File: src/rtl/pipe_pkg.sv
`default_nettype none
// ============================================================================
// Module      : pipe_pkg
// Description : Shared types and constants for the stall/flush pipeline.
//               Entry layout matches the processor's 16-bit data path and
//               3-bit register file address.
// Revision    : 1.0 - initial parametrised release
// ============================================================================
package pipe_pkg;

    localparam int c_DATA_W   = 16;
    localparam int REG_ADDR_W = 3;

    // One in-flight pipeline entry; packed so it flattens to {data, dst, wr}
    typedef struct packed {
        logic [c_DATA_W-1:0]   data;
        logic [REG_ADDR_W-1:0] dst;
        logic                  wr;
    } entry_t;

    localparam int c_ENTRY_W = $bits(entry_t);

endpackage
`default_nettype wire

File: src/rtl/pipe_stage_reg.sv
`default_nettype none
// ============================================================================
// Module      : pipe_stage_reg
// Description : Single elastic register slice: a valid bit plus a flattened
//               entry. Loads when enabled, flush kills the valid bit only.
// Revision    : 1.0 - initial parametrised release
// ============================================================================
module pipe_stage_reg
    import pipe_pkg::*;
#(
    parameter int ENTRY_W = c_ENTRY_W
) (
    input  logic               clk,
    input  logic               reset,
    input  logic               i_load,
    input  logic               i_flush,
    input  logic               i_valid,
    input  logic [ENTRY_W-1:0] i_entry,
    output logic               o_valid,
    output logic [ENTRY_W-1:0] o_entry
);

    logic               r_valid;
    logic [ENTRY_W-1:0] r_entry;

    // Flush only clears the valid bit; the payload may stay stale because
    // nothing downstream looks at it without a valid qualifier.
    always_ff @(posedge clk or negedge reset) begin
        if (!reset) begin
            r_valid <= 1'b0;
            r_entry <= '0;
        end else if (i_flush) begin
            r_valid <= 1'b0;
        end else if (i_load) begin
            r_valid <= i_valid;
            r_entry <= i_entry;
        end
    end

    assign o_valid = r_valid;
    assign o_entry = r_entry;

endmodule
`default_nettype wire

File: src/rtl/stall_flush_pipe.sv
`default_nettype none
// ============================================================================
// Module      : stall_flush_pipe
// Description : DEPTH-stage elastic pipeline buffer with valid/ready
//               back-pressure, bubble collapsing, synchronous flush,
//               registered occupancy count and a youngest-first forwarding
//               lookup port. Stage 0 is youngest, stage DEPTH-1 drives out.
// Revision    : 1.0 - initial parametrised release
// ============================================================================
module stall_flush_pipe
    import pipe_pkg::*;
#(
    parameter  int WIDTH = c_DATA_W,
    parameter  int DEPTH = 3,
    parameter  int DST_W = REG_ADDR_W,
    localparam int CNT_W = $clog2(DEPTH + 1)
) (
    input  logic             clk,
    input  logic             reset,
    input  logic             in_valid,
    output logic             in_ready,
    input  logic [WIDTH-1:0] in_data,
    input  logic [DST_W-1:0] in_dst,
    input  logic             in_wr,
    output logic             out_valid,
    input  logic             out_ready,
    output logic [WIDTH-1:0] out_data,
    output logic [DST_W-1:0] out_dst,
    output logic             out_wr,
    input  logic             flush,
    output logic [CNT_W-1:0] count,
    input  logic [DST_W-1:0] q_addr,
    output logic             q_hit,
    output logic [WIDTH-1:0] q_data
);

    localparam int c_ENT_W = WIDTH + DST_W + 1;

    logic [DEPTH-1:0]   w_valid;
    logic [DEPTH-1:0]   w_adv;
    logic [DEPTH-1:0]   w_srcValid;
    logic [DEPTH-1:0]   w_nextValid;
    logic [c_ENT_W-1:0] w_entry    [DEPTH];
    logic [c_ENT_W-1:0] w_srcEntry [DEPTH];
    logic [WIDTH-1:0]   w_data     [DEPTH];
    logic [DST_W-1:0]   w_dst      [DEPTH];
    logic [DEPTH-1:0]   w_wr;
    logic [CNT_W-1:0]   w_nextCount;
    logic [CNT_W-1:0]   r_count;
    logic               w_hit;
    logic [WIDTH-1:0]   w_qData;

    // Move enables ripple from the output back: a stage may load if it is
    // empty or its own occupant moves on this edge.
    always_comb begin
        logic a;
        a = ~w_valid[DEPTH-1] | out_ready;
        w_adv[DEPTH-1] = a;
        for (int i = DEPTH - 2; i >= 0; i--) begin
            a = ~w_valid[i] | a;
            w_adv[i] = a;
        end
    end

    assign in_ready = w_adv[0] & ~flush & reset;

    generate
        for (genvar i = 0; i < DEPTH; i++) begin : g_stage
            if (i == 0) begin : g_head
                assign w_srcValid[i] = in_valid;
                assign w_srcEntry[i] = {in_data, in_dst, in_wr};
            end else begin : g_body
                assign w_srcValid[i] = w_valid[i-1];
                assign w_srcEntry[i] = w_entry[i-1];
            end

            pipe_stage_reg #(
                .ENTRY_W (c_ENT_W)
            ) u_stage (
                .clk     (clk),
                .reset   (reset),
                .i_load  (w_adv[i]),
                .i_flush (flush),
                .i_valid (w_srcValid[i]),
                .i_entry (w_srcEntry[i]),
                .o_valid (w_valid[i]),
                .o_entry (w_entry[i])
            );

            assign w_data[i] = w_entry[i][c_ENT_W-1 -: WIDTH];
            assign w_dst[i]  = w_entry[i][DST_W:1];
            assign w_wr[i]   = w_entry[i][0];
        end
    endgenerate

    // Next-state valid bits mirror what each stage will hold after the edge.
    always_comb begin
        w_nextValid = '0;
        for (int i = 0; i < DEPTH; i++) begin
            w_nextValid[i] = flush ? 1'b0 : (w_adv[i] ? w_srcValid[i] : w_valid[i]);
        end
    end

    // Population count of the next-state valid bits.
    always_comb begin
        w_nextCount = '0;
        for (int i = 0; i < DEPTH; i++) begin
            w_nextCount = w_nextCount + CNT_W'(w_nextValid[i]);
        end
    end

    // Occupancy register.
    always_ff @(posedge clk or negedge reset) begin
        if (!reset) begin
            r_count <= '0;
        end else begin
            r_count <= w_nextCount;
        end
    end

    // Forwarding lookup: scan oldest to youngest so the youngest match wins.
    always_comb begin
        w_hit   = 1'b0;
        w_qData = '0;
        for (int i = DEPTH - 1; i >= 0; i--) begin
            if (w_valid[i] && w_wr[i] && (w_dst[i] == q_addr)) begin
                w_hit   = 1'b1;
                w_qData = w_data[i];
            end
        end
    end

    assign count     = r_count;
    assign q_hit     = w_hit;
    assign q_data    = w_qData;
    assign out_valid = w_valid[DEPTH-1];
    assign out_data  = w_data[DEPTH-1];
    assign out_dst   = w_dst[DEPTH-1];
    assign out_wr    = w_wr[DEPTH-1];

endmodule
`default_nettype wire

File: config.mk
export PLATFORM = ihp-sg13g2
export DESIGN_NAME = stall_flush_pipe
export DESIGN_NICKNAME = d
export VERILOG_FILES = /design/src/rtl/pipe_pkg.sv /design/src/rtl/pipe_stage_reg.sv /design/src/rtl/stall_flush_pipe.sv
export SDC_FILE = /design/constraint.sdc
export NUM_CORES = 1
export LEC_CHECK = 0
export BUFFER_PORTS_ARGS = -buffer_cell sg13g2_buf_4
export CAP_MARGIN = 20
export CORE_ASPECT_RATIO = 1.25
export CORE_UTILIZATION = 49
export DETAILED_ROUTE_END_ITERATION = 8
export PLACE_DENSITY = 0.8
export SLEW_MARGIN = 10
export SYNTH_ARGS = -nofsm -noshare
export SYNTH_HDL_FRONTEND = slang
export SYNTH_SLANG_ARGS = --single-unit
export TNS_END_PERCENT = 50
File: constraint.sdc
create_clock -name clk -period 0.9 [get_ports clk]
set_input_delay 0.045 -clock clk [delete_from_list [all_inputs] [get_ports clk]]
set_output_delay 0.045 -clock clk [all_outputs]
set_load 0.01 [all_outputs]
* After elaboration in Yosys (flattened, before gate mapping)
Cells that the tools add are included.
W data, S select, Z words.
** Word-level totals
- RAM bits :: 0
- Memories kept :: 0
- Logic and storage cells :: 42
- Input bits :: 28
- Bits in read-only memories :: 0
- Latch bits :: 0
- Output and inout port bits :: 41
- Flip-flop bits (word level) :: 65
** Cells by class
- Reductions and logical operators :: 9
- Muxes and demuxes :: 12
- Eq/ne operators :: 3
- Divide/modulo/power cells :: 0
- Bitwise operators :: 9
- Add/sub/neg operators :: 2
- Shift-type cells :: 0
- Order comparisons :: 0
- Multiply operators :: 0
** Operator list (number)
- $mux W16 :: 3
- $eq A3 B3 Y1 :: 3
- $mux W1 :: 9
- $logic_and A1 B1 Y1 :: 6
- $reduce_and A2 Y1 :: 3
- $not A1 Y1 :: 4
- $or A1 B1 Y1 :: 3
- $add A1 B1 Y2 :: 1
- $add A2 B1 Y2 :: 1
- $and A1 B1 Y1 :: 2

* Logic depth before layout (Yosys ltp)
Gate-level depths: netlist (run 1).
- Depth in word-level cells :: 8
- Depth in mapped cells :: 6
- Depth with buffers taken out :: 4

* Modules after synthesis
A second synthesis (run 1) with hierarchy kept.
** Second synthesis, totals
- Cell total of the unflattened synthesis :: 250
- Area total of the unflattened synthesis :: 5589.6 um^2
** By module, submodules not included
- pipe_stage_reg :: cells an instance 47, area each 1476.9 um^2, seq. area each 1028.8 um^2, times used 3
- stall_flush_pipe :: cells an instance 109, area each 1158.8 um^2, seq. area each 98.0 um^2, times used 1

* Worst setup path before layout (run 1)
OpenSTA, ideal clock, no wires.
- Path type :: reg-to-reg
- Start point :: reg g_stage[2].u_stage.r_valid
- End point :: reg g_stage[1].u_stage.r_entry[1]
- Period minus slack after synthesis :: 1019 ps
- Arrival time :: 897 ps
- Path slack :: -119 ps
- Required time :: 778 ps
- Buffers on the path :: 1
- Cell stages (with the launch flop) :: 6
- Library setup time :: 122 ps
- Cell sequence :: dfrbpq_1 nor2b_2 and2_1 or2_1 buf_2 mux2_1
** Between the ends
- Word-level cells in the longest chain between the ends :: 4
** RTL lines
- from (decl) :: RTL line pipe_stage_reg.sv:23 : logic r_valid;
- from (signal assigned) :: RTL line pipe_stage_reg.sv:35 : r_valid <= i_valid;
- $not A1 Y1 :: RTL line stall_flush_pipe.sv:57 : a = ~w_valid[DEPTH-1] | out_ready;
- $or A1 B1 Y1 :: RTL line stall_flush_pipe.sv:57
- $or A1 B1 Y1 :: RTL line stall_flush_pipe.sv:60 : a = ~w_valid[i] | a;
- $reduce_and A2 Y1 (no source line)
- to (signal assigned) :: RTL line pipe_stage_reg.sv:36 : r_entry <= i_entry;
- to (decl) :: RTL line pipe_stage_reg.sv:24 : logic [ENTRY_W-1:0] r_entry;
No other way between the ends.
A chain may end at the register's enable or synchronous reset.

* Final worst setup path (run 1)
- Start point :: reg g_stage[2].u_stage.r_entry[1]
- End point :: out q_data[13]
** Between the ends
- Word-level cells in the longest chain between the ends :: 5
** RTL lines
- from (decl) :: RTL line pipe_stage_reg.sv:24
- from (signal assigned) :: RTL line pipe_stage_reg.sv:36
- $eq A3 B3 Y1 :: RTL line stall_flush_pipe.sv:126 : if (w_valid[i] && w_wr[i] && (w_dst[i] == q_addr)) begin
- $logic_and A1 B1 Y1 :: RTL line stall_flush_pipe.sv:126
- $mux W16 (3 in a row) :: RTL line stall_flush_pipe.sv:126
- to (decl) :: RTL line stall_flush_pipe.sv:34 : output logic [WIDTH-1:0] q_data
No other way between the ends.

==> results of run 1 <==
## flip-flops by register name, indices dropped and copies added, names as in the netlist
register / count
g_stage.u_stage.o_valid: 3
g_stage.u_stage.o_entry: 60
count: 2
## stage by stage
step / instance area, um2 / TNS (ns) / hold slack [ns] / std cells
2_1_floorplan: 5460 / -3.85 / 0.101 / 244
3_3_place_gp: 6840 / -6.30 / 0.208 / 355
3_5_place_dp: 6840 / -7.01 / 0.211 / 355
4_1_cts: 7890 / -10.17 / 0.0203 / 419
5_1_grt: 8000 / -20.25 / 0.0133 / 424
6_report: 8000 / -14.97 / 0.0286 / 424
## synth_stat cells
master / n / area (um2)
or2_1: 2 / 18.1
a21o_1: 1 / 12.7
nor4_2: 2 / 43.5
nor2b_1: 1 / 9.07
a21oi_1: 19 / 172
and4_1: 1 / 14.5
buf_2: 7 / 63.5
nor2_1: 9 / 65.3
a22oi_1: 16 / 174
nand3_1: 16 / 145
nor3_1: 1 / 9.07
and2_1: 3 / 27.2
buf_4: 2 / 29.0
nand4_1: 1 / 10.9
inv_1: 16 / 87.1
nor2b_2: 1 / 12.7
mux2_1: 60 / 1090
buf_1: 4 / 29.0
xor2_1: 6 / 87.1
buf_8: 2 / 47.2
or3_2: 1 / 14.5
dfrbpq_1: 65 / 3180
a221oi_1: 1 / 14.5
nand2_1: 2 / 14.5
xnor2_1: 5 / 72.6
## power by group through the flow
stage	sequential [mW]	clock, mW	combinational (mW)
finish	4.57	2.25	1.07
global route	4.61	2.42	1.16
CTS	4.57	2.28	1.05
detailed placement	4.60	0	0.954
global placement	4.59	0	0.930
floorplan	4.58	0	0.392
## what timing repair did
action / 4_1_cts / 5_1_grt
pin swaps: 19 / 12
gates cloned: 0 / 0
gates resized for setup: 24 / 16
setup endpoints to repair: 80 / 80
endpoints found under the hold margin: 25 / 0
hold buffers: 22 / 0
setup buffers: 10 / 7
## worst max-delay path by stage
stage | from | to | slack (ns) | depth (start not counted)
after floorplan | g_stage[2].u_stage.o_entry[1] | q_data[10] | -0.08 | 5
after global placement | g_stage[0].u_stage.o_entry[1] | q_data[11] | -0.14 | 7
after detailed placement | g_stage[2].u_stage.o_valid | q_data[4] | -0.16 | 6
after CTS | g_stage[0].u_stage.o_entry[2] | q_data[4] | -0.50 | 7
after global routing | g_stage[2].u_stage.o_entry[2] | q_data[15] | -0.63 | 7
final | g_stage[2].u_stage.o_entry[1] | q_data[13] | -0.52 | 7
## routing by layer
| layer | vias up | wire length, um |
|---|---|---|
| Metal3 | 83 | 4650 |
| Metal5 | - | 0 |
| Metal1 | 1271 | - |
| Metal2 | 1080 | 6730 |
| Metal4 | 0 | 558 |
## layout make-up
cell class                 count  area (um2)  area share
multi-input combinational    148        2060       0.257
clock buffer                  17         392      0.0490
timing repair buffer         163        2190       0.274
inverter                      16        87.1      0.0109
clock inverter                15        81.6      0.0102
sequential                    65        3190       0.399
## cell families (layout without fill, tap and decap cells)
family                    Yosys count  in the layout  share of synthesized area
AOI/OAI and AO/OA                  37             37                     0.0685
xor gates and xnor gates           11             11                     0.0293
buffers and inverters              31            211                     0.0470
DFF                                65             65                      0.585
muxes                              60             60                      0.200
and+or+nand+nor                    40             40                     0.0706
## critical path: stages (launching register included)
cell	delay, ns
dfrbpq_2	0.19
xor2_1	0.11
nor4_2	0.18
buf_2	0.14
buf_8	0.09
nand3_1	0.10
a22oi_1	0.12
buf_4	0.13
==> metrics.md, run 1 <==
| Metric | Value |
|---|---|
| Run status | `finished, violations left` |
| Failing checks | `fanout limit, setup timing` |
| Number of setup violations in the final report | `80` |
| Worst setup slack before clock tree synthesis | `-0.156 ns` |
| Share of cells above drive strength 1 | `0.344` |
| Data arrival time at the worst-slack endpoint | `1.38 ns` |
| Register-to-register setup slack | `-0.17 ns` |
| Part of the power in combinational logic | `0.136` |
| Maximum clock skew at final layout | `0.00421 ns` |
| Number of inserted diodes | `0` |
| Antenna-violating nets left | `0` |
| Worst min-delay path class | `in2async` |
| Power density normalized to cell area | `987 mW/mm2` |
| Part of the Yosys area used for sequential elements | `0.585` |
| Peak supply drop | `17000 uV` |
| GRT Metal3 Usage | `0.126` |
| Maximum number of pins on one net before global-route repair | `17` |
| Core area | `0.0106 mm2` |
| Util after Layout | `0.754` |
| Tap Count | `0` |
| Setup crit start kind | `register` |
| Max transition margin | `0.888` |
| Capture point of the worst reg-to-reg path | `g_stage[0].u_stage.o_entry[1]` |
| Routed wire per std cell | `28.2 um` |
| Max Clk Rate | `0.703 GHz` |
| Layout filler cell count | `406` |
| Portion of total power attributed to sequential cells | `0.579` |
| Tightest Pin Transition | `0.280 ns` |
| Num ports | `69` |
| Max-cap viol count | `0` |
| Chip Height | `153 um` |
| Switching power as a share of total power | `0.185` |
| Root buffer cell | `buf_4` |
| Number of antenna violations at the first check in global routing | `0` |
| Critical path type | `reg2out` |
| Number of nets produced by synthesis | `272` |
| Clock tree from TritonCTS | `done` |
| Number of H-tree branching levels | `4` |
| Total standard cell area after synthesis | `0.00545 mm2` |
| I/O Buffers | `68` |
| Via count of the first global-routing pass | `2596` |
| Maximum root-to-sink buffer count | `2` |
| Post-detail-place hpwl | `8.33 mm` |
| Hold Violations, Final | `0` |
| Mean post-synth cell area | `22.3 um2` |
| Most congested layer reported by global routing | `Metal2` |
| Final period demand of the worst path | `1.42 ns` |
| Final nets | `439` |
| Total net switching power | `1.46 mW` |
| Routed via count divided by cell count | `5.74` |
| GRT Residual Overflow | `0` |
| Number of max-fanout violations in the final report | `1` |
| Horiz. Die Dim | `129 um` |
| Cell variety after synth | `25` |
| Clock slew seen by the registers of the worst setup and hold paths | `0.03 ns` |
| Number of warnings issued by yosys | `1` |
| Syn-to-layout area delta | `46.9%` |
| Internal power component | `6.44 mW` |
| Pre-antenna DRT Iters | `4` |
| Metal2 usage in global routing | `0.226` |
| Logic depth of the worst register-to-register path | `8` |
| Std cell rows | `30` |
| Most used cells in the layout excluding fill and tap cells | `buf_4 (73), dfrbpq_1 (62), mux2_1 (60)` |
| Clock latency reported for the late side of the worst-skew pair | `0.33 ns` |
| Worst reg2reg path startpoint | `g_stage[2].u_stage.o_valid` |
| First-pass GRT wire length | `18.4 mm` |
| Total Wirelength | `11.9 mm` |
| Required time at the worst-slack endpoint | `0.85 ns` |
| Final critical-path share of the clock period | `1.58` |
| First DRT Iteration DRCs | `173` |
| Clock tree sinks | `65` |
| Cell leakage power | `251 nW` |
| Overall power consumption | `7.90 mW` |
| Largest fanout on the critical path | `7` |
| Most common cell after layout, fill and taps aside | `buf_4` |
| Remaining routing DRC violations | `0` |
| Setup ws final | `-0.522 ns` |
| Yosys reg bits | `65` |
| Cell count after synthesis | `244` |
| Max Transition Viols Final | `0` |
| Crit. End Element | `output pin` |
| Setup repair after global routing missed its margin | `yes` |
| Area of the die | `0.0198 mm2` |
| Grt Metal4 use | `0.00617` |
| Effective utilization at floorplan | `0.513` |
| Number of vias in the routed layout | `2434` |
| GRT Overall Usage | `0.0870` |
| Relative contribution of the clock network to total power | `0.285` |
| GPL Wtd Cong | `0.520` |
| CTS Buf Count | `17` |
(Power assumes the default switching activity.)
==> run 2: changes to the inputs <==
--- a/config.mk
+++ b/config.mk
@@ -10,7 +10,7 @@
 export CORE_ASPECT_RATIO = 1.25
 export CORE_UTILIZATION = 49
 export DETAILED_ROUTE_END_ITERATION = 8
-export PLACE_DENSITY = 0.8
+export PLACE_DENSITY = 0.77
 export SLEW_MARGIN = 10
 export SYNTH_ARGS = -nofsm -noshare
 export SYNTH_HDL_FRONTEND = slang
==> metrics.md, run 2 (same netlist as run 1, synthesis figures left out) <==
| Metric | Value |
|---|---|
| Run status | `finished, violations left (unchanged)` |
| Failing checks | `fanout limit, setup timing (unchanged)` |
| Maximum number of pins on one net before global-route repair | `17 (unchanged)` |
| GRT Residual Overflow | `0 (unchanged)` |
| Metal2 usage in global routing | `0.224 (was 0.226)` |
| Grt Metal4 use | `0.00137 (was 0.00617)` |
| Setup crit start kind | `register (unchanged)` |
| Largest fanout on the critical path | `8 (was 7)` |
| GRT Metal3 Usage | `0.126 (about the same)` |
| Routed wire per std cell | `27.1 um (was 28.2 um)` |
| Data arrival time at the worst-slack endpoint | `1.38 ns (about the same)` |
| I/O Buffers | `68 (unchanged)` |
| Root buffer cell | `buf_4 (unchanged)` |
| Num ports | `69 (unchanged)` |
| Register-to-register setup slack | `-0.21 ns (was -0.17 ns)` |
| Number of H-tree branching levels | `4 (unchanged)` |
| CTS Buf Count | `17 (unchanged)` |
| Aggregate negative setup slack | `-18.98 ns (was -14.97 ns)` |
| Crit path largest cell delay | `0.21 ns (was 0.19 ns)` |
| Pre-antenna DRT Iters | `4 (unchanged)` |
| First-pass GRT wire length | `18.3 mm (was 18.4 mm)` |
| Hold WS | `0.0464 ns (was 0.0286 ns)` |
| Max-cap viol count | `0 (unchanged)` |
| Max Transition Viols Final | `0 (unchanged)` |
| Number of inserted diodes | `0 (unchanged)` |
| Register Area | `0.00319 mm2 (about the same)` |
| Post-route cell area | `0.00814 mm2 (was 0.00800 mm2)` |
| Remaining routing DRC violations | `0 (unchanged)` |
| Core area | `0.0106 mm2 (unchanged)` |
| Overall power consumption | `7.90 mW (about the same)` |
| Most common cell after layout, fill and taps aside | `buf_4 (unchanged)` |
| Logic depth of the worst register-to-register path | `7 (was 8)` |
| Slowest cell on the critical path | `nor4_2 (was dfrbpq_2)` |
| Part of the power in combinational logic | `0.139 (was 0.136)` |
| First DRT Iteration DRCs | `137 (was 173)` |
| Number of antenna violations at the first check in global routing | `0 (unchanged)` |
| Chip Height | `153 um (unchanged)` |
| Util after Layout | `0.767 (was 0.754)` |
| Most used cells in the layout excluding fill and tap cells | `buf_4 (70), mux2_1 (60), dfrbpq_1 (60) (was buf_4 (73), dfrbpq_1 (62), mux2_1 (60))` |
| Most congested layer reported by global routing | `Metal2 (unchanged)` |
| Critical path type | `reg2out (unchanged)` |
| Worst path most repeated cell | `buf_4` |
| Share of cells above drive strength 1 | `0.318 (was 0.344)` |
| Layout filler cell count | `400 (was 406)` |
| Antenna-violating nets left | `0 (unchanged)` |
| Setup repair after global routing missed its margin | `yes (unchanged)` |
| GPL Wtd Cong | `0.526 (was 0.520)` |
| Required time at the worst-slack endpoint | `0.85 ns (about the same)` |
| Effective utilization at floorplan | `0.513 (unchanged)` |
| Crit. End Element | `output pin (unchanged)` |
| Clock tree sinks | `65 (unchanged)` |
| Final period demand of the worst path | `1.43 ns (was 1.42 ns)` |
| Horiz. Die Dim | `129 um (unchanged)` |
| Worst path top cell family by delay | `buffers and inverters (unchanged)` |
| Area of the die | `0.0198 mm2 (unchanged)` |
| Tightest Pin Transition | `0.190 ns (was 0.280 ns)` |
| Max transition margin | `0.924 (was 0.888)` |
| Total number of cells along the worst setup path | `6 (was 7)` |
| Relative contribution of the clock network to total power | `0.283 (was 0.285)` |
| Peak supply drop | `8040 uV (was 17000 uV)` |
| Power density normalized to cell area | `970 mW/mm2 (was 987 mW/mm2)` |
| Number of setup violations in the final report | `80 (unchanged)` |
| Total Wirelength | `11.7 mm (was 11.9 mm)` |
| Worst min-delay path class | `in2async (unchanged)` |
| Clock tree from TritonCTS | `done (unchanged)` |
| Std cell rows | `30 (unchanged)` |
| Total area of multi-input combinational cells | `0.00203 mm2 (was 0.00206 mm2)` |
| Final nets | `446 (was 439)` |
| Number of max-fanout violations in the final report | `1 (unchanged)` |
| Max Clk Rate | `0.699 GHz (was 0.703 GHz)` |
| Ordered cell list for the critical path | `xor2_1, nor4_2, buf_4, nand3_1, a22oi_1, buf_4 (was xor2_1, nor4_2, buf_2, buf_8, nand3_1, a22oi_1, buf_4)` |
| Switching power as a share of total power | `0.182 (was 0.185)` |
| Via count of the first global-routing pass | `2642 (was 2596)` |
| GRT Overall Usage | `0.0855 (was 0.0870)` |
| Maximum clock skew at final layout | `0.00380 ns (was 0.00421 ns)` |
| Tap Count | `0 (unchanged)` |
| Final critical-path share of the clock period | `1.59 (was 1.58)` |
| Syn-to-layout area delta | `49.5% (was 46.9%)` |
| Total net switching power | `1.44 mW (was 1.46 mW)` |
| Internal power component | `6.46 mW (was 6.44 mW)` |
| Routed via count divided by cell count | `5.68 (was 5.74)` |
| Hold Violations, Final | `0 (unchanged)` |
| Clock slew seen by the registers of the worst setup and hold paths | `0.03 ns (about the same)` |
| Clock latency reported for the late side of the worst-skew pair | `0.33 ns (about the same)` |
| Cell leakage power | `245 nW (was 251 nW)` |
| Largest register FFs | `60 (unchanged)` |
| Portion of total power attributed to sequential cells | `0.579 (about the same)` |
| Worst path buffer plus inverter count | `2 (was 3)` |
| Post-detail-place hpwl | `8.37 mm (was 8.33 mm)` |
| Placed Area | `0.00693 mm2 (was 0.00684 mm2)` |
| Setup ws final | `-0.530 ns (was -0.522 ns)` |
| Maximum root-to-sink buffer count | `2 (unchanged)` |
| Number of vias in the routed layout | `2446 (was 2434)` |
run 2: worst paths after layout:
| check | end | from |
|---|---|---|
| setup / recovery | q_data[15] | g_stage[2].u_stage.o_entry[1] |
| hold / removal | g_stage[1].u_stage.o_entry[16] | reset |
| setup reg to reg | g_stage[1].u_stage.o_entry[0] | g_stage[2].u_stage.o_valid |
| hold reg to reg | g_stage[1].u_stage.o_entry[11] | g_stage[0].u_stage.o_entry[11] |
| max in group asynchronous | g_stage[2].u_stage.o_entry[12] | reset |
| min in group clk | g_stage[2].u_stage.o_entry[5] | flush |
run 2: routing by layer:
layer / wire length (um) / vias up
Metal3: 4750 / 59
Metal1: - / 1278
Metal2: 6600 / 1109
Metal4: 326 / 0
Metal5: 0 / -
run 2: area by class of cell:
class | count | area share
flip-flops and latches | 65 | 0.392
multi-input cells | 148 | 0.249
clock inverters | 15 | 0.0100
inverters | 16 | 0.0107
repair buffers | 170 | 0.290
clock buffers | 17 | 0.0481
run 2: power groups by stage:
stage                     sequential, mW  clock [mW]  combinational [mW]
after CTS                           4.57        2.27                1.09
after global placement              4.58           0               0.955
after floorplan                     4.58           0               0.392
final                               4.57        2.23                1.10
after global routing                4.61        2.40                1.18
after detailed placement            4.60           0               0.978
run 2: timing repair:
item	4_1_cts	5_1_grt
setup endpoints to repair	79	81
cloned	0	0
gates resized for setup	25	15
pin swaps	14	17
hold buffers	24	0
hold endpoints to repair	29	0
setup buffers	6	12
run 2: metrics by stage:
step / worst slack, ns / instances
2_1_floorplan: -0.0823 / 244
3_3_place_gp: -0.115 / 362
3_5_place_dp: -0.164 / 362
4_1_cts: -0.503 / 423
5_1_grt: -0.639 / 431
6_report: -0.530 / 431
run 2: worst reg2reg max path, stage delays in order, from the launching register on:
cell and delay, ns:
dfrbpq_2 0.20, buf_8 0.08, nor2b_2 0.10, and2_2 0.13, buf_8 0.08, or2_2 0.13, buf_8 0.12, mux2_1 0.16
==> run 3: changes to the inputs <==
==> constraint.sdc (replaced) <==
create_clock -name clk -period 1.15 [get_ports clk]
set_input_delay 0.0575 -clock clk [delete_from_list [all_inputs] [get_ports clk]]
set_output_delay 0.0575 -clock clk [all_outputs]
set_load 0.005 [all_outputs]
==> metrics.md, run 3 (same netlist as run 1, synthesis figures left out) <==
| Metric | Value |
|---|---|
| Run status | `finished, violations left (unchanged)` |
| Failing checks | `fanout limit, setup timing (unchanged)` |
| Max transition margin | `0.908 (was 0.924)` |
| Total Wirelength | `11.0 mm (was 11.7 mm)` |
| Placed insts | `338 (was 362)` |
| Std cell rows | `30 (unchanged)` |
| Routed wire per std cell | `27.1 um (about the same)` |
| First-pass GRT wire length | `17.2 mm (was 18.3 mm)` |
| Maximum root-to-sink buffer count | `2 (unchanged)` |
| Number of vias in the routed layout | `2338 (was 2446)` |
| Chip Height | `153 um (unchanged)` |
| Setup crit start kind | `register (unchanged)` |
| Max Clk Rate | `0.710 GHz` |
| Clock tree from TritonCTS | `done (unchanged)` |
| Power density normalized to cell area | `782 mW/mm2 (was 970 mW/mm2)` |
| Peak supply drop | `8570 uV (was 8040 uV)` |
| Largest register FFs | `60 (unchanged)` |
| Via count of the first global-routing pass | `2542 (was 2642)` |
| Post-detail-place hpwl | `7.98 mm (was 8.37 mm)` |
| Pre-antenna DRT Iters | `4 (unchanged)` |
| Total area of multi-input combinational cells | `0.00209 mm2 (was 0.00203 mm2)` |
| Max Transition Viols Final | `0 (unchanged)` |
| Maximum number of pins on one net before global-route repair | `17 (unchanged)` |
| Num ports | `69 (unchanged)` |
| Worst min-delay path class | `in2reg (was in2async)` |
| Core area | `0.0106 mm2 (unchanged)` |
| Clock slew seen by the registers of the worst setup and hold paths | `0.03 ns (about the same)` |
| Setup ws final | `-0.259 ns (was -0.530 ns)` |
| Critical path type | `reg2out (unchanged)` |
| Number of H-tree branching levels | `4 (unchanged)` |
| CTS Buf Count | `17 (unchanged)` |
| Overall power consumption | `6.10 mW (was 7.90 mW)` |
| Filler-free cell count of the finished design | `406 (was 431)` |
| GRT Residual Overflow | `0 (unchanged)` |
| Horiz. Die Dim | `129 um (unchanged)` |
| Number of antenna violations at the first check in global routing | `0 (unchanged)` |
| Share of cells above drive strength 1 | `0.337 (was 0.318)` |
| Placed Area | `0.00666 mm2 (was 0.00693 mm2)` |
| Area of the die | `0.0198 mm2 (unchanged)` |
| Layout filler cell count | `418 (was 400)` |
| Wl on Metal2 | `6.21 mm (was 6.60 mm)` |
| Tightest Pin Transition | `0.231 ns (was 0.190 ns)` |
| Number of setup violations in the final report | `18 (was 80)` |
| Syn-to-layout area delta | `43.3% (was 49.5%)` |
| Number of max-fanout violations in the final report | `1 (unchanged)` |
| Cell leakage power | `257 nW (was 245 nW)` |
| Most used cells in the layout excluding fill and tap cells | `buf_4 (74), mux2_1 (60), dfrbpq_1 (58) (was buf_4 (70), mux2_1 (60), dfrbpq_1 (60))` |
| Routed wire length on Metal3 | `4.66 mm (was 4.75 mm)` |
| Clock tree sinks | `65 (unchanged)` |
| Post-route cell area | `0.00780 mm2 (was 0.00814 mm2)` |
| Setup repair after global routing missed its margin | `yes (unchanged)` |
| Aggregate negative setup slack | `-4.15 ns (was -18.98 ns)` |
| Hold Violations, Final | `0 (unchanged)` |
| Final critical-path share of the clock period | `1.23` |
| I/O Buffers | `68 (unchanged)` |
| Effective utilization at floorplan | `0.513 (unchanged)` |
| Number of inserted diodes | `0 (unchanged)` |
| Largest fanout on the critical path | `8 (unchanged)` |
| Max-cap viol count | `0 (unchanged)` |
| Most common cell after layout, fill and taps aside | `buf_4 (unchanged)` |
| GPL Wtd Cong | `0.516 (was 0.526)` |
| First DRT Iteration DRCs | `155 (was 137)` |
| Crit. End Element | `output pin (unchanged)` |
| Logic depth of the worst register-to-register path | `6 (was 7)` |
| Final nets | `421 (was 446)` |
| Tap Count | `0 (unchanged)` |
| Routed via count divided by cell count | `5.76 (was 5.68)` |
| Data arrival time at the worst-slack endpoint | `1.35 ns (was 1.38 ns)` |
| Final period demand of the worst path | `1.41 ns` |
| Metal4 Wirelength | `143 um (was 326 um)` |
| Remaining routing DRC violations | `0 (unchanged)` |
| Antenna-violating nets left | `0 (unchanged)` |
| Maximum clock skew at final layout | `0.00298 ns (was 0.00380 ns)` |
| GRT Overall Usage | `0.0806 (was 0.0855)` |
| Register Area | `0.00320 mm2 (was 0.00319 mm2)` |
| Worst setup slack before clock tree synthesis | `0.0227 ns (was -0.164 ns)` |
| Required time at the worst-slack endpoint | `1.09 ns (was 0.85 ns)` |
| Number of instances on the worst hold path | `3` |
| Clock latency reported for the late side of the worst-skew pair | `0.33 ns (about the same)` |
| Root buffer cell | `buf_4 (unchanged)` |
[run 3: what timing repair did]
action / CTS / global route
hold buffers: 23 / 0
hold endpoints to repair: 30 / 0
endpoints found under the setup margin: 18 / 18
setup buffers: 9 / 4
resized for setup: 29 / 12
pin swaps: 29 / 11
[run 3: layer usage]
layer	track usage	share of wire
Metal5	0	0
Metal3	0.122	0.42
Metal4	0	0.013
Metal2	0.209	0.56
[run 3: final cells by class]
| class | count | area share |
|---|---|---|
| Sequential cell | 65 | 0.410 |
| Inverter | 16 | 0.0112 |
| Multi-Input combinational cell | 148 | 0.268 |
| Clock inverter | 15 | 0.0105 |
| Clock buffer | 17 | 0.0502 |
| Timing Repair Buffer | 145 | 0.251 |
[run 3: power breakdown]
| part | internal [mW] | total (mW) | switching [mW] |
|---|---|---|---|
| Combinational | 0.502 | 0.754 | 0.252 |
| Sequential | 3.42 | 3.60 | 0.175 |
| Clock | 1.09 | 1.75 | 0.664 |
[run 3: worst max-delay path: stages (launching register included)]
cell      delay (ns)
dfrbpq_2        0.19
xor2_1          0.12
nor4_2          0.21
buf_4           0.18
nand3_1         0.09
a22oi_1         0.12
buf_4           0.12
[run 3: worst paths after layout]
check / startpoint / slack (ns) / endpoint
max reg2reg: g_stage[2].u_stage.o_valid / 0.10 / g_stage[2].u_stage.o_entry[8]
min: flush / 0.03 / g_stage[0].u_stage.o_entry[19]
min in group asynchronous: reset / 0.32 / g_stage[0].u_stage.o_entry[2]
max: g_stage[2].u_stage.o_entry[2] / -0.26 / q_data[4]
min reg2reg: g_stage[0].u_stage.o_entry[2] / 0.33 / g_stage[0].u_stage.o_entry[2]
max in group asynchronous: reset / 0.43 / g_stage[2].u_stage.o_entry[8]
[run 3: per-stage QoR]
step	hold WS, ns	utilization
finish	0.0295	0.735
global route	0.0146	0.735
CTS	0.0744	0.728
detailed placement	0.221	0.628
global placement	0.219	0.628
floorplan	0.113	-
